`src/rtl/div_seq_rv_if.sv`:
```
// Request/result bus of the sequential divider: request channel (in_*) and result channel (out_*).
// Both channels use valid/ready: a transfer happens on a rising edge where valid and ready are both 1.
interface div_seq_rv_if #(
    parameter int WIDTH = 32,
    parameter int TAG_W = 6
);
    logic             in_valid;
    logic             in_ready;
    logic [1:0]       in_op;
    logic [WIDTH-1:0] in_a;
    logic [WIDTH-1:0] in_b;
    logic [TAG_W-1:0] in_tag;
    logic             out_valid;
    logic             out_ready;
    logic [WIDTH-1:0] out_result;
    logic [TAG_W-1:0] out_tag;
    logic             out_div0;

    modport master (
        output in_valid, in_op, in_a, in_b, in_tag, out_ready,
        input  in_ready, out_valid, out_result, out_tag, out_div0
    );

    modport slave (
        input  in_valid, in_op, in_a, in_b, in_tag, out_ready,
        output in_ready, out_valid, out_result, out_tag, out_div0
    );
endinterface

```
`src/rtl/div_seq_rv.sv`:
```
// Multi-cycle restoring divider (DIV/DIVU/REM/REMU) with tag passthrough, flush and
// single-cycle handling of divide-by-zero and signed overflow.
module div_seq_rv #(
    parameter int WIDTH        = 32,
    parameter int BITS_PER_CYC = 1,
    parameter int TAG_W        = 6
) (
    input  logic        clk,
    input  logic        rst,
    input  logic        flush,
    div_seq_rv_if.slave bus,
    output logic [1:0]  dbg_state
);
    localparam int N  = WIDTH / BITS_PER_CYC;
    localparam int CW = $clog2(N + 1);
    localparam logic [CW-1:0]    N_CNT   = CW'(N);
    localparam logic [WIDTH-1:0] MOST_NEG = {1'b1, {(WIDTH-1){1'b0}}};

    typedef enum logic [1:0] {
        IDLE = 2'd0,
        BUSY = 2'd1,
        DONE = 2'd2
    } state_e;

    state_e           state_q, state_d;
    logic [CW-1:0]    cnt_q, cnt_d;
    logic [1:0]       op_q, op_d;
    logic [TAG_W-1:0] tag_q, tag_d;
    logic [WIDTH-1:0] quo_q, quo_d;
    logic [WIDTH-1:0] rem_q, rem_d;
    logic [WIDTH-1:0] dvs_q, dvs_d;
    logic             neg_quo_q, neg_quo_d;
    logic             neg_rem_q, neg_rem_d;
    logic             div0_q, div0_d;

    logic             accept;
    logic             is_signed;
    logic             a_neg, b_neg;
    logic [WIDTH-1:0] a_mag, b_mag;
    logic             b_zero, ovf;
    logic [WIDTH:0]   trial, diff;
    logic [WIDTH-1:0] step_q, step_r;

    assign bus.in_ready = (state_q == IDLE) && !flush;
    assign accept       = bus.in_valid && bus.in_ready;

    // Ops with in_op[0]=0 are signed; magnitudes feed the unsigned datapath.
    assign is_signed = ~bus.in_op[0];
    assign a_neg     = is_signed & bus.in_a[WIDTH-1];
    assign b_neg     = is_signed & bus.in_b[WIDTH-1];
    assign a_mag     = a_neg ? (~bus.in_a + 1'b1) : bus.in_a;
    assign b_mag     = b_neg ? (~bus.in_b + 1'b1) : bus.in_b;
    assign b_zero    = (bus.in_b == '0);
    assign ovf       = is_signed && (bus.in_a == MOST_NEG) && (bus.in_b == '1);

    // quo_q starts as the dividend and is shifted out MSB-first while quotient bits shift in.
    always_comb begin
        step_q = quo_q;
        step_r = rem_q;
        trial  = '0;
        diff   = '0;
        for (int i = 0; i < BITS_PER_CYC; i++) begin
            trial  = {step_r, step_q[WIDTH-1]};
            diff   = trial - {1'b0, dvs_q};
            step_q = {step_q[WIDTH-2:0], ~diff[WIDTH]};
            step_r = diff[WIDTH] ? trial[WIDTH-1:0] : diff[WIDTH-1:0];
        end
    end

    always_comb begin
        state_d   = state_q;
        cnt_d     = cnt_q;
        op_d      = op_q;
        tag_d     = tag_q;
        quo_d     = quo_q;
        rem_d     = rem_q;
        dvs_d     = dvs_q;
        neg_quo_d = neg_quo_q;
        neg_rem_d = neg_rem_q;
        div0_d    = div0_q;

        case (state_q)
            IDLE: begin
                if (accept) begin
                    op_d      = bus.in_op;
                    tag_d     = bus.in_tag;
                    dvs_d     = b_mag;
                    neg_quo_d = a_neg ^ b_neg;
                    neg_rem_d = a_neg;
                    div0_d    = b_zero;
                    if (b_zero) begin
                        quo_d   = '1;
                        rem_d   = bus.in_a;
                        cnt_d   = '0;
                        state_d = DONE;
                    end else if (ovf) begin
                        quo_d   = bus.in_a;
                        rem_d   = '0;
                        cnt_d   = '0;
                        state_d = DONE;
                    end else begin
                        quo_d   = a_mag;
                        rem_d   = '0;
                        cnt_d   = N_CNT;
                        state_d = BUSY;
                    end
                end
            end
            BUSY: begin
                if (cnt_q != '0) begin
                    quo_d = step_q;
                    rem_d = step_r;
                    cnt_d = cnt_q - CW'(1);
                end else begin
                    // Final BUSY cycle applies the sign fix-up to the magnitudes.
                    quo_d   = neg_quo_q ? (~quo_q + 1'b1) : quo_q;
                    rem_d   = neg_rem_q ? (~rem_q + 1'b1) : rem_q;
                    state_d = DONE;
                end
            end
            DONE: begin
                if (bus.out_ready) begin
                    state_d = IDLE;
                end
            end
            default: begin
                state_d = IDLE;
            end
        endcase

        if (flush) begin
            state_d = IDLE;
            cnt_d   = '0;
        end
    end

    always_ff @(posedge clk) begin
        if (rst) begin
            state_q   <= IDLE;
            cnt_q     <= '0;
            op_q      <= '0;
            tag_q     <= '0;
            quo_q     <= '0;
            rem_q     <= '0;
            dvs_q     <= '0;
            neg_quo_q <= 1'b0;
            neg_rem_q <= 1'b0;
            div0_q    <= 1'b0;
        end else begin
            state_q   <= state_d;
            cnt_q     <= cnt_d;
            op_q      <= op_d;
            tag_q     <= tag_d;
            quo_q     <= quo_d;
            rem_q     <= rem_d;
            dvs_q     <= dvs_d;
            neg_quo_q <= neg_quo_d;
            neg_rem_q <= neg_rem_d;
            div0_q    <= div0_d;
        end
    end

    // Outputs depend only on registers, and are forced to zero outside DONE.
    assign bus.out_valid  = (state_q == DONE);
    assign bus.out_result = (state_q == DONE) ? (op_q[1] ? rem_q : quo_q) : '0;
    assign bus.out_tag    = (state_q == DONE) ? tag_q : '0;
    assign bus.out_div0   = (state_q == DONE) ? div0_q : 1'b0;
    assign dbg_state      = state_q;
endmodule

```
`src/flat_wrapper.sv`:
```
// flat-port wrapper written by rule: the top's interface ports become plain ports
module div_seq_rv_flat 
#(
    parameter int WIDTH        = 32,
    parameter int BITS_PER_CYC = 1,
    parameter int TAG_W        = 6
)
  (clk, rst, flush, dbg_state, bus_in_valid, bus_in_op, bus_in_a, bus_in_b, bus_in_tag, bus_out_ready, bus_in_ready, bus_out_valid, bus_out_result, bus_out_tag, bus_out_div0);
  div_seq_rv_if #(.WIDTH(WIDTH), .TAG_W(TAG_W)) bus_i ();
  input  logic clk;
  input  logic rst;
  input  logic flush;
  output logic [1:0] dbg_state;
  input wire logic [$bits(bus_i.in_valid)-1:0] bus_in_valid;
  input wire logic [$bits(bus_i.in_op)-1:0] bus_in_op;
  input wire logic [$bits(bus_i.in_a)-1:0] bus_in_a;
  input wire logic [$bits(bus_i.in_b)-1:0] bus_in_b;
  input wire logic [$bits(bus_i.in_tag)-1:0] bus_in_tag;
  input wire logic [$bits(bus_i.out_ready)-1:0] bus_out_ready;
  output wire logic [$bits(bus_i.in_ready)-1:0] bus_in_ready;
  output wire logic [$bits(bus_i.out_valid)-1:0] bus_out_valid;
  output wire logic [$bits(bus_i.out_result)-1:0] bus_out_result;
  output wire logic [$bits(bus_i.out_tag)-1:0] bus_out_tag;
  output wire logic [$bits(bus_i.out_div0)-1:0] bus_out_div0;
  assign bus_i.in_valid = bus_in_valid;
  assign bus_i.in_op = bus_in_op;
  assign bus_i.in_a = bus_in_a;
  assign bus_i.in_b = bus_in_b;
  assign bus_i.in_tag = bus_in_tag;
  assign bus_i.out_ready = bus_out_ready;
  assign bus_in_ready = bus_i.in_ready;
  assign bus_out_valid = bus_i.out_valid;
  assign bus_out_result = bus_i.out_result;
  assign bus_out_tag = bus_i.out_tag;
  assign bus_out_div0 = bus_i.out_div0;
  div_seq_rv #(.WIDTH(WIDTH), .BITS_PER_CYC(BITS_PER_CYC), .TAG_W(TAG_W)) u_core (.clk(clk), .rst(rst), .flush(flush), .bus(bus_i), .dbg_state(dbg_state));
endmodule
```
`config.mk`:
```
export PLATFORM = ihp-sg13g2
export DESIGN_NAME = div_seq_rv_flat
export DESIGN_NICKNAME = d
export VERILOG_FILES = /design/src/rtl/div_seq_rv_if.sv /design/src/rtl/div_seq_rv.sv /design/src/flat_wrapper.sv
export SDC_FILE = /design/constraint.sdc
export NUM_CORES = 1
export LEC_CHECK = 0
export BUFFER_PORTS_ARGS = -buffer_cell sg13g2_buf_2
export CAP_MARGIN = 40
export CORE_MARGIN = 20
export CORE_UTILIZATION = 40
export DETAILED_ROUTE_END_ITERATION = 10
export PLACE_DENSITY = 0.57
export SYNTH_ARGS = -nofsm -noshare
export SYNTH_HDL_FRONTEND = slang
export SYNTH_SLANG_ARGS = --single-unit
export TNS_END_PERCENT = 10
```
`constraint.sdc`:
```
create_clock -name clk -period 4.7 [get_ports clk]
set_clock_uncertainty 0.15 [all_clocks]
set_input_delay 0.235 -clock clk [delete_from_list [all_inputs] [get_ports clk]]
set_output_delay 0.235 -clock clk [all_outputs]
set_load 0.02 [all_outputs]
```
Word-level counts from Yosys, hierarchy flattened
Index checks and enable logic that the tools add are counted.

Logic and storage cells: 79. Bits in registers: 115. Output and inout bits: 43. Input port bits: 77.

$add $sub $neg: 6. Bitwise logic cells: 9. Equality and inequality tests: 10. Reductions and logical operators: 15. Multiplexer cells: 29.

Operators by type and width (number): two-way mux 32 bit (14); adder 32 x 1 -> 32 bit, second input constant (4); inverter 32 bit (4); one-hot mux 32 bit (2 select lines) (2); == test 32 bit, second input constant (2); subtractor 33 x 32 -> 33 bit (1); logical NOT 32 bit (1); two-way mux 6 bit (5); one-hot mux 6 bit (2 select lines) (1); AND reduction 3 bit (4); two-way mux 2 bit (5); != test 3 x 1 -> 1 bit, second input constant (2); one-hot mux 2 bit (3 select lines) (1); nonzero test 6 bit (1); subtractor 6 x 1 -> 6 bit, second input constant (1); logical AND 1 bit (4); != test 2 x 1 -> 1 bit, second input constant (2); != test 2 bit, second input constant (2); AND 1 bit (2); == test 2 x 1 -> 1 bit, second input constant (1); == test 2 bit, second input constant (1); logical NOT 2 bit (1); inverter 1 bit (2); AND reduction 2 bit (1); other kinds (5) (5).

Depth between registers and ports, before layout
Gate-level depths: netlist of the first run.

Depth after elaboration: 7. Mapped depth: 21.

Worst setup path after synthesis of the first run
Ideal clock, no wire load.

Path type: input port to flip-flop. Start point: input bus_in_b[0]. End point: register u_core.rem_q[21]. Buffers on the path: 9. Data arrival time: 2.466 ns. Slack: 1.968 ns. Data required time: 4.433 ns. Library setup time: 0.117 ns. Cell stages on the path: 21. Cell sequence: buf_8 > or4_1 > buf_4 > or4_1 > nor4_2 > and4_1 > buf_4 > and4_1 > buf_8 > and3_1 > buf_2 > nand3_1 > buf_4 > nor4_2 > buf_8 > and2_2 > buf_8 > buf_16 > nand3_1 > a21oi_2 > a21o_1.

Word-level cells in the longest chain between the ends: 4.

Ends and longest elaborated chain: start, declared (line flat_wrapper.sv:17) `input wire logic [$bits(bus_i.in_b)-1:0] bus_in_b;`; logical NOT 32 bit (line div_seq_rv.sv:53) `assign b_zero = (bus.in_b == '0);`; two-way mux 32 bit (line div_seq_rv.sv:91) `if (b_zero) begin`; two-way mux 32 bit (line div_seq_rv.sv:84) `if (accept) begin`; one-hot mux 32 bit (2 select lines) (line div_seq_rv.sv:82) `case (state_q)`; end signal, assigned (line div_seq_rv.sv:155) `rem_q <= rem_d;`; end, declared (line div_seq_rv.sv:30) `logic [WIDTH-1:0] rem_q, rem_d;`.

Every way passes these cells. The select of a mux whose other input is x is not followed. A chain may end at the register's enable or synchronous reset.

Final worst setup path of the first run
Start point: input bus_in_b[0]. End point: register u_core.rem_q[7].

The elaborated chain is that of the path after synthesis.

==> key figures, run 1 <==
Power
  – Peak supply drop: 4.068 mV
  – Power density cells: 157.4 nW/µm²
  – Comb pwr share: 0.214
  – Sw power: ~0.99 mW
  – Internal power: between 2 and 3 mW
  – Sequential fraction of design power: 0.394
  – Clock Power Share: 0.392
  – Leak pwr: roughly 1800 nW
  – Net switching share of the total power: 0.2657

Clock network
  – Total setup buffers inserted after CTS: 0
  – CTS max path bufs: 3
  – Sinks on the clock net: 114
  – Hold bufs inserted after CTS: 39
  – Clock slew at reported path FFs: around 0.03 ns
  – Clock buffers created by TritonCTS: between 40 and 50
  – Root Buffer: buf_8
  – Clock insertion delay at the later pin of the skew report: around 0.37 ns
  – Post_cts resized: 0
  – Number of H-tree levels: 5
  – CTS tree: built

Yosys
  – Avg Cell Area, Syn: 11.97 µm²
  – Proportion of synthesized chip area in sequential cells: 0.2692
  – Synth top area cells: dfrbpq_1 (27%), buf_1 (7.4%), a21oi_1 (7.1%)
  – Post-synthesis instance total: 1733
  – Main synth FF type: dfrbpq_1
  – Synthesis-stage register bit count: about 110
  – Distinct cell type count after synthesis: 36
  – Post-synthesis cell area: 20750 µm²
  – Number of warning messages in the yosys log: 1
  – Top cells by instance count after synthesis: buf_1 (211), nor2_1 (202), a21oi_1 (162), o21ai_1 (161), nand2_1 (132)
  – Top-count cell post-synth: buf_1
  – Share of the synthesized area in the top cell type: 0.2692
  – Largest area contributor in the synthesized netlist: dfrbpq_1

GRT
  – Initial antenna violation count: 0
  – First-pass GRT wire length: around 86 mm
  – Vias in the first global route: around 12000
  – Global router's overall resource usage: 0.1012
  – Total overflow reported by the global router: 0
  – Maximum number of pins on one net before global-route repair: 17

STA
  – Post-Route Setup TNS: 0 ns
  – Transition at the pin with the smallest max-transition slack: a little under 0.5 ns
  – Fmax: between 0.2 and 0.3 GHz
  – Final number of hold-violating endpoints: 0
  – Period utilization: 0.7283
  – RSZ-0062 raised after global routing: false
  – Post-layout minimum cycle time: around 3.4 ns
  – Final max-slew violation count: 0
  – Worst slew slack as a fraction of its limit: 0.8042
  – Max-fanout violation count: 1
  – Final Setup Violations: 0

Worst setup path
  – FF-to-FF path depth: 14
  – WP data arrival: about 3.5 ns
  – Crit Path Class: primary input to flop
  – Largest incremental delay on the critical path: around 0.37 ns
  – Slowest stage cell, crit path: dlygate4sd3_1
  – CP startpoint kind: primary input
  – Cell occurring most often along the worst timing path: buf_1
  – Required time at the endpoint of the critical path: between 4 and 5 ns
  – Family with the most delay on the worst path: simple AND/OR/NAND/NOR gates
  – Number of cells on the critical path: 17
  – List of cells traversed by the critical path: dlygate4sd3_1 > buf_2 > or4_1 > or4_1 > nor4_2 > and4_1 > and4_1 > and3_1 > nand3_1 > nor4_2 > buf_1 > and2_2 > buf_1 > buf_1 > a21o_1 > a22oi_1 > o21ai_1
  – Element type at the critical path end: flop
  – Max Fanout on Critical Path: 8
  – WP buf/inv: 5

Floorplanning
  – Die extent in y: about 270 µm
  – Area of the placeable core: 50740 µm²
  – Tapcell count: 0
  – Initial standard-cell utilization of the core: 0.4089
  – Die Width: ~270 µm
  – Number of core rows: slightly below 60
  – Number of primary I/O pins: 120
  – Area of the die: just over 70000 µm²

Drt
  – Wire length on Metal2: 27.63 mm
  – WL per Instance: between 20 and 30 µm
  – Length of routed Metal3 wiring: about 26 mm
  – Vias post-DR: between 10000 and 15000
  – Total routed wirelength: between 50 and 60 mm
  – Metal4 Routed Length: between 2 and 2.5 mm
  – Number of DRC violations after detailed routing: 0
  – Number of nets still failing antenna checks after routing: 0
  – Number of DRC markers in iteration 0: just under 700
  – First-pass iteration count of the detailed router: 5
  – Via density per instance: between 6 and 7

Place
  – Detail Placement HPWL: 44.73 mm
  – Number of input and output port buffers inserted: around 120
  – Number of placed instances with taps included: around 1800
  – Gpl congestion: 0.5624

Worst hold path
  – Worst hold path class: primary input to flop
  – Hold path depth: 4

Cells and area
  – Area overhead of the layout relative to synthesis: 14.38%
  – Nets@finish: 2010
  – Count of placed standard cells in the final layout, fillers left out: a little under 2000
  – Multi-input logic area: roughly 13000 µm²
  – Core utilization of the finished layout: 0.4676
  – Filler instances: approximately 3200
  – Sequential cell area in the final layout: 5585 µm²
  – Antenna diodes: 0
  – Share of cells above drive strength 1: 0.09100

Run
  – Max-cap violations: 0

Status
  – Violated checks: max-fanout violations
  – Status: complete, but fails checks
area by class of cell:
class / count / area share
inverters: 67 / 0.01537
flip-flops and latches: 114 / 0.2354
tie cells: 114 / 0.03487
clock inverters: 14 / 0.003212
repair buffers: 287 / 0.1118
clock buffers: 49 / 0.06339
multi-input cells: 1300 / 0.5360
tightest hold or removal path, cell delays in order:
cell and delay [ns]:
buf_2 0.08, nand3_1 0.05, a21oi_2 0.06, a21o_1 0.08
power by group through the flow:
| stage | Clock [mW] | Sequential [mW] | Combinational, mW |
|---|---|---|---|
| 3_5_place_dp | 0 | 1.48 | 0.765 |
| 6_report | 1.47 | 1.47 | 0.798 |
| 2_1_floorplan | 0 | 1.42 | 0.645 |
| 5_1_grt | 1.52 | 1.48 | 0.888 |
| 3_3_place_gp | 0 | 1.48 | 0.760 |
| 4_1_cts | 1.46 | 1.47 | 0.790 |
worst paths after layout:
check,start,endpoint,slack (ns)
worst min-delay path,bus_in_a[21],u_core.rem_q[21],0.02
worst max-delay path,bus_in_b[0],u_core.rem_q[7],1.28
worst min register to register,u_core.tag_q[4],u_core.tag_q[4],0.15
worst max register to register,u_core.quo_q[31],u_core.rem_q[10],1.72
placed cells by master, fill, tap and decap left out, types with 44 or more instances in the layout:
| master | n |
|---|---|
| buf_2 | 119 |
| nand2b_1 | 89 |
| dfrbpq_1 | 114 |
| nor3_1 | 86 |
| nor2b_1 | 44 |
| a221oi_1 | 59 |
| tiehi | 114 |
| o21ai_1 | 161 |
| a21oi_1 | 162 |
| inv_1 | 81 |
| nor2_1 | 202 |
| nand3_1 | 53 |
| nand2_1 | 132 |
| buf_1 | 129 |
| xnor2_1 | 76 |
per-layer routing:
metal / share of wire / GRT usage
Metal2: 0.50 / 0.2419
Metal3: 0.46 / 0.1682
Metal4: 0.041 / 0.002210
Metal5: 0.00034 / 0
metrics by stage:
stage / hold WS [ns] / worst slack (ns) / instance area, µm² / power (mW)
floorplan: 0.1228 / 1.968 / 21570 / 2.062
global placement: 0.1381 / 1.382 / 21510 / 2.240
detailed placement: 0.1426 / 1.325 / 21510 / 2.247
CTS: 0.0003164 / 1.317 / 23730 / 3.726
global route: 0.01087 / 1.047 / 23730 / 3.888
finish: 0.02334 / 1.277 / 23730 / 3.736
sequential cells by signal, summed over array words and instances (netlist names):
| name | cells |
|---|---|
| u_core.div0_q | 1 |
| u_core.neg_rem_q | 1 |
| u_core.cnt_q | 6 |
| u_core.quo_q | 32 |
| u_core.tag_q | 6 |
| u_core.dbg_state | 2 |
| u_core.neg_quo_q | 1 |
| u_core.dvs_q | 32 |
| u_core.op_q | 1 |
| u_core.rem_q | 32 |
logic make-up (layout without fill, tap and decap cells):
| kind of cell | after synthesis | in the layout | synth area share |
|---|---|---|---|
| simple gates | 760 | 760 | 0.3230 |
| other cells | 1 | 114 | 0.0003498 |
| mux | 7 | 7 | 0.006122 |
| compound gates | 416 | 416 | 0.2021 |
| buf+inv | 318 | 417 | 0.1174 |
| xor+xnor | 117 | 117 | 0.08186 |
| flops | 114 | 114 | 0.2692 |
Power figures use the tool's default switching activity.
==> run 2: changes to the inputs <==
- ABC_AREA: default -> 1
- PLACE_DENSITY: 0.57 -> 0.6
- clock period: 4.7 -> 2.9 ns (I/O delays scaled with it)
==> run 2 against run 1 <==
  * Critical path type is now flop to flop
  * Area after synthesis shrank 11%
  * Sequential cell count unchanged
  * Hold slack better by 0.013 ns
  * The flow finishes with violations (max-fanout violations, negative setup slack)
  * Routed wire length shrank 5.8%
==> key figures, run 2 <==
Status
  – Status: complete, but fails checks
  – Violated checks: max-fanout violations, negative setup slack

Drt
  – First-pass iteration count of the detailed router: 5 (unchanged)
  – Number of DRC violations after detailed routing: 0 (unchanged)
  – Vias post-DR: 12790 (+4.6%)
  – Number of nets still failing antenna checks after routing: 0 (unchanged)
  – WL per Instance: 22.44 µm (-22%)
  – Wire length on Metal2: 26.06 mm (-5.7%)
  – Highest metal used: Metal5
  – Via density per instance: 5.476 (-13%)
  – Length of routed Metal3 wiring: 23.79 mm (-7.5%)
  – Number of DRC markers in iteration 0: 722 (+5.1%)
  – Total routed wirelength: 52.41 mm (-5.8%)
  – Metal4 Routed Length: 2.555 mm (+13%)

Worst setup path
  – Max Fanout on Critical Path: 4 (-4)
  – Crit Path Class: flop to flop
  – Largest incremental delay on the critical path: 0.20 ns (-0.17 ns)
  – Cell occurring most often along the worst timing path: buf_1
  – Element type at the critical path end: flop
  – CP startpoint kind: flop
  – Slowest stage cell, crit path: dfrbpq_2
  – Crit path launch: u_core.rem_q[0]
  – R2R Path Start: u_core.rem_q[0]
  – Required time at the endpoint of the critical path: 3.00 ns (-1.79 ns)
  – WP data arrival: 3.58 ns (+0.07 ns)

Yosys
  – Main synth FF type: dfrbpq_1
  – Share of the synthesized area in the top cell type: 0.3016 (+0.03239)
  – Distinct cell type count after synthesis: 33 (-8.3%)
  – Synthesis-stage register bit count: 114 (unchanged)
  – Post-synthesis instance total: 1597 (-7.8%)
  – Post-synthesis cell area: 18520 µm² (-11%)
  – Synth top area cells: dfrbpq_1 (30%), a21oi_1 (12%), nand2_1 (9.1%)
  – Top cells by instance count after synthesis: a21oi_1 (249), nand2_1 (232), inv_1 (173), nor2_1 (138), o21ai_1 (138)
  – Avg Cell Area, Syn: 11.60 µm² (-3.1%)
  – Top-count cell post-synth: a21oi_1
  – Largest area contributor in the synthesized netlist: dfrbpq_1
  – Number of warning messages in the yosys log: 1 (unchanged)
  – Proportion of synthesized chip area in sequential cells: 0.3016 (+0.03239)

Clock network
  – Root Buffer: buf_8
  – Sinks on the clock net: 114 (unchanged)
  – Clock insertion delay at the later pin of the skew report: 0.37 ns (about the same)
  – CTS max path bufs: 3 (unchanged)
  – Number of H-tree levels: 5 (unchanged)
  – Clock buffers created by TritonCTS: 49 (unchanged)
  – CTS tree: built
  – Clock slew at reported path FFs: 0.03 ns (about the same)

Worst hold path
  – Worst hold path class: primary input to flop
  – Startpoint of the most critical hold path: bus_in_b[6]

Power
  – Total power draw: 6.202 mW (+66%)
  – Sw power: 1.569 mW (+58%)
  – Power density cells: 232.6 nW/µm² (+48%)
  – Net switching share of the total power: 0.2530 (-0.01270)
  – Comb pwr share: 0.245 (+0.031)
  – Leak pwr: 1318 nW (-26%)
  – Peak supply drop: 9.922 mV (+140%)
  – Internal power: 4.631 mW (+69%)
  – Sequential fraction of design power: 0.377 (-0.017)
  – Clock Power Share: 0.377 (-0.015)

STA
  – Final number of hold-violating endpoints: 0 (unchanged)
  – Worst slew slack as a fraction of its limit: 0.8488 (+0.04451)
  – RSZ-0062 raised after global routing: true
  – Transition at the pin with the smallest max-transition slack: 0.3792 ns (-0.1116 ns)
  – Fmax: about 0.29 GHz
  – Worst hold slack across all endpoints: 0.03648 ns (+0.01314 ns)
  – Final max-slew violation count: 0 (unchanged)
  – Post-layout minimum cycle time: 3.477 ns
  – Worst Slack Setup Final: -0.5766 ns (-1.854 ns)
  – Max-fanout violation count: 1 (unchanged)
  – Period utilization: 1.199
  – Final Setup Violations: 39 (+39)

Cells and area
  – Share of cells above drive strength 1: 0.1819 (+0.09093)
  – Registers with the most flip-flops: u_core.dvs_q: 32 flops, u_core.quo_q: 32 flops, u_core.rem_q: 32 flops
  – Filler instances: 2636 (-18%)
  – Area overhead of the layout relative to synthesis: 43.97%
  – Antenna diodes: 0 (unchanged)
  – Commonest cells after routing, fill and taps aside: buf_1 (427), a21oi_1 (234), nand2_1 (182)
  – Most frequent standard cell in the layout excluding fill and tap cells: buf_1
  – Core utilization of the finished layout: 0.5870 (+0.1194)
  – Final Cell Area: 26660 µm² (+12%)
  – Nets@finish: 2401 (+19%)

Floorplanning
  – Tapcell count: 0 (unchanged)
  – Area of the placeable core: 45420 µm² (-10%)
  – Die extent in y: 255.2 µm (-4.7%)
  – Initial standard-cell utilization of the core: 0.4077 (-0.001136)
  – Area of the die: 65110 µm² (-9.2%)
  – Number of core rows: 56 (-5.1%)
  – Die Width: 255.2 µm (-4.7%)
  – Number of primary I/O pins: 120 (unchanged)

Place
  – Gpl congestion: 0.5251 (-6.6%)
  – Number of input and output port buffers inserted: 119 (unchanged)
  – Placed cell area: 22290 µm² (+3.6%)
  – Detail Placement HPWL: 39.51 mm (-12%)
  – Worst setup slack before clock tree synthesis: -0.5412 ns (-1.866 ns)

GRT
  – Initial antenna violation count: 0 (unchanged)
  – Vias in the first global route: 13000 (+6.4%)
  – First-pass GRT wire length: 83.05 mm (-2.9%)
  – Maximum number of pins on one net before global-route repair: 17 (unchanged)
  – Total overflow reported by the global router: 0 (unchanged)
  – Global router's overall resource usage: 0.1068 (+0.005604)

Run
  – Max-cap violations: 0 (unchanged)
run 2: layout make-up:
| class | instances | area (µm²) | area share |
|---|---|---|---|
| multi-input cells | 1177 | 11310 | 0.4244 |
| repair buffers | 667 | 6174 | 0.2316 |
| flip-flops and latches | 114 | 5592 | 0.2097 |
| clock buffers | 49 | 1504 | 0.05642 |
| inverters | 201 | 1172 | 0.04396 |
| tie cells | 114 | 827.4 | 0.03103 |
| clock inverters | 14 | 76.20 | 0.002858 |
run 2: worst max-delay path: cells and delay by family (launching register included):
kind / cells / cell delay [ns]
flops: 1 / 0.20
simple gates: 10 / 0.59
compound gates: 3 / 0.27
buf+inv: 35 / 2.15
run 2: what timing repair did:
item / CTS / global route
setup buffers: 157 / 15
hold buffers: 81 / 0
hold endpoints to repair: 104 / 0
setup endpoints to repair: 41 / 68
resized for setup: 18 / 106
pin swaps: 18 / 29
run 2: final timing paths:
check	cells past startpoint	end	slack, ns
min	6	u_core.dvs_q[7]	0.04
min reg2reg	2	u_core.tag_q[0]	0.14
max	48	u_core.rem_q[11]	-0.58
max reg2reg	48	u_core.rem_q[11]	-0.58
run 2: cell families (layout without fill, tap and decap cells):
family          Yosys count  in the layout  share of synthesized area
compound gates          452            452                     0.2393
xor+xnor                 60             60                    0.04703
buf+inv                 305            931                     0.1058
flops                   114            114                     0.3016
other cells               1            114                  0.0003919
simple gates            665            665                     0.3059
run 2: per-layer routing:
layer	vias to the layer above	global-route usage
Metal5	-	0
Metal4	2	0.003539
Metal3	442	0.1748
Metal2	5592	0.2577
Metal1	6756	-
run 2: through the flow:
| step | setup TNS, ns | cells |
|---|---|---|
| final | -7.542 | 2336 |
| after global routing | -21.87 | 2336 |
| after CTS | -6.188 | 2364 |
| after detailed placement | -22.89 | 2064 |
| after global placement | -16.60 | 2064 |
| after floorplan | -5.784 | 1710 |
run 2: power groups by stage:
| stage | logic, mW | clock network, mW | registers (mW) |
|---|---|---|---|
| floorplan | 0.730 | 0 | 2.32 |
| global placement | 1.11 | 0 | 2.35 |
| detailed placement | 1.13 | 0 | 2.35 |
| CTS | 1.40 | 2.36 | 2.34 |
| global route | 1.69 | 2.46 | 2.35 |
| finish | 1.52 | 2.34 | 2.34 |
==> run 3: changes to the inputs <==
- SKIP_LAST_GASP: default -> 1
==> run 3 against run 2 <==
  * The run still ends with max-fanout violations, negative setup slack unresolved
  * First-iteration DRC count down 11%
  * Global-route usage down 0.053 points
  * Total power down 0.78%
  * Largest cell class unchanged
==> key figures, run 3 (synthesis results as in run 2) <==
Clock network
  – CTS max path bufs: 3 (unchanged)
  – Clock slew at reported path FFs: 0.03 ns (about the same)
  – Clock buffers created by TritonCTS: 49 (unchanged)
  – CTS tree: built
  – Clock insertion delay at the later pin of the skew report: 0.37 ns (about the same)
  – Sinks on the clock net: 114 (unchanged)
  – Root Buffer: buf_8
  – Number of H-tree levels: 5 (unchanged)

Status
  – Status: complete, but fails checks
  – Violated checks: max-fanout violations, negative setup slack

STA
  – RSZ-0062 raised after global routing: true
  – Worst Slack Setup Final: -0.5697 ns (+0.006884 ns)
  – Worst hold slack across all endpoints: 0.03603 ns (-0.0004581 ns)
  – Final number of hold-violating endpoints: 0 (unchanged)
  – Final max-slew violation count: 0 (unchanged)
  – Transition at the pin with the smallest max-transition slack: 0.3703 ns (-0.008975 ns)
  – Fmax: 0.2882 GHz (+0.20%)
  – Max-fanout violation count: 1 (unchanged)
  – Period utilization: 1.196 (-0.002374)
  – Post-layout minimum cycle time: 3.470 ns (-0.006884 ns)
  – Final Setup Violations: 49 (+26%)
  – Worst slew slack as a fraction of its limit: 0.8523 (+0.003580)

Worst setup path
  – Element type at the critical path end: flop
  – Slowest stage cell, crit path: dfrbpq_2
  – CP startpoint kind: flop
  – Required time at the endpoint of the critical path: 3.00 ns (about the same)
  – Max Fanout on Critical Path: 4 (unchanged)
  – WP data arrival: 3.57 ns (about the same)
  – Crit Path Class: flop to flop
  – Cell occurring most often along the worst timing path: buf_1
  – Largest incremental delay on the critical path: 0.20 ns (about the same)

Drt
  – Vias post-DR: 12760 (-0.23%)
  – Metal4 Routed Length: 2.427 mm (-5.0%)
  – Wire length on Metal2: 25.50 mm (-2.1%)
  – Number of DRC violations after detailed routing: 0 (unchanged)
  – Via density per instance: 5.473 (about the same)
  – Number of nets still failing antenna checks after routing: 0 (unchanged)
  – Length of routed Metal3 wiring: 23.82 mm (+0.12%)
  – First-pass iteration count of the detailed router: 5 (unchanged)
  – Number of DRC markers in iteration 0: 642 (-11%)
  – Total routed wirelength: 51.75 mm (-1.3%)
  – WL per Instance: 22.19 µm (-1.1%)

Floorplanning
  – Area of the die: 65110 µm² (unchanged)
  – Area of the placeable core: 45420 µm² (unchanged)
  – Die Width: 255.2 µm (unchanged)
  – Number of primary I/O pins: 120 (unchanged)
  – Tapcell count: 0 (unchanged)
  – Number of core rows: 56 (unchanged)
  – Initial standard-cell utilization of the core: 0.4077 (unchanged)
  – Die extent in y: 255.2 µm (unchanged)

Place
  – Number of placed instances with taps included: 2064 (unchanged)
  – Number of input and output port buffers inserted: 119 (unchanged)
  – Gpl congestion: 0.5251 (unchanged)
  – Detail Placement HPWL: 39.51 mm (unchanged)

Cells and area
  – Antenna diodes: 0 (unchanged)
  – Area overhead of the layout relative to synthesis: 42.55%
  – Most frequent standard cell in the layout excluding fill and tap cells: buf_1
  – Nets@finish: 2397 (-0.17%)
  – Commonest cells after routing, fill and taps aside: buf_1 (434), a21oi_1 (240), nand2_1 (203)
  – Count of placed standard cells in the final layout, fillers left out: 2332 (-0.17%)
  – Registers with the most flip-flops: u_core.dvs_q: 32 flops, u_core.quo_q: 32 flops, u_core.rem_q: 32 flops
  – Filler instances: 2655 (+0.72%)
  – Share of cells above drive strength 1: 0.1621 (-0.01984)

Power
  – Leak pwr: 1328 nW (+0.73%)
  – Sw power: 1.549 mW (-1.3%)
  – Sequential fraction of design power: 0.380 (+0.003)
  – Peak supply drop: 11.96 mV (+21%)
  – Power density cells: 233.1 nW/µm² (+0.21%)
  – Net switching share of the total power: 0.2517 (-0.001366)
  – Internal power: 4.603 mW (-0.60%)
  – Clock Power Share: 0.380 (+0.003)
  – Comb pwr share: 0.239 (-0.006)

GRT
  – Vias in the first global route: 13030 (+0.27%)
  – Maximum number of pins on one net before global-route repair: 17 (unchanged)
  – Initial antenna violation count: 0 (unchanged)
  – Global router's overall resource usage: 0.1062 (-0.0005294)
  – Total overflow reported by the global router: 0 (unchanged)
  – First-pass GRT wire length: 82.76 mm (-0.35%)

Run
  – Max-cap violations: 0 (unchanged)

Worst hold path
  – Worst hold path class: primary input to flop
[run 3: timing repair]
action	4_1_cts	5_1_grt
cloned	0	0
hold buffers	81	0
setup buffers	157	19
pin swaps	6	19
resized for setup	10	62
setup endpoints to repair	41	68
endpoints found under the hold margin	104	0
[run 3: power groups by stage]
stage	registers, mW	clock network [mW]	logic (mW)
after floorplan	2.32	0	0.730
final	2.34	2.34	1.47
after detailed placement	2.35	0	1.13
after global routing	2.35	2.45	1.64
after CTS	2.34	2.36	1.39
after global placement	2.35	0	1.11
[run 3: area by class of cell]
cell class	instances	area, µm²	share of cell area
multi-input cells	1177	11170	0.4233
repair buffers	663	6051	0.2292
clock buffers	49	1504	0.05698
flip-flops and latches	114	5592	0.2118
clock inverters	14	76.20	0.002887
inverters	201	1172	0.04440
tie cells	114	827.4	0.03134
[run 3: worst max-delay path: cells and delay by family (launching register included)]
kind,cells,cell delay [ns]
AO/OA/AOI/OAI,3,0.24
buffers and inverters,35,2.13
flip-flops,1,0.20
AND/OR/NAND/NOR,10,0.59
[run 3: worst paths after layout]
check	start	end	slack, ns	depth (start not counted)
min	bus_in_b[6]	u_core.dvs_q[7]	0.04	6
max reg2reg	u_core.rem_q[0]	u_core.rem_q[11]	-0.57	48
min reg2reg	u_core.tag_q[0]	u_core.tag_q[0]	0.14	2
max	u_core.rem_q[0]	u_core.rem_q[11]	-0.57	48
[run 3: stage by stage]
step                  util  total power, mW  worst slack (ns)  TNS [ns]  cell area [µm²]
floorplan                -            3.050           -0.3321    -5.784            19390
global placement    0.4907            3.466           -0.5661    -16.60            22290
detailed placement  0.4907            3.487           -0.5412    -22.89            22290
CTS                 0.5802            6.091           -0.2633    -7.054            26350
global route        0.5812            6.445           -0.7541    -26.46            26400
finish              0.5812            6.153           -0.5697    -7.807            26400
[run 3: metal layers]
metal   up-vias  global-route usage  share of wire
Metal4        0            0.004006          0.047
Metal5        -                   0              0
Metal1     6750                   -              -
Metal2     5602              0.2539           0.49
Metal3      410              0.1755           0.46
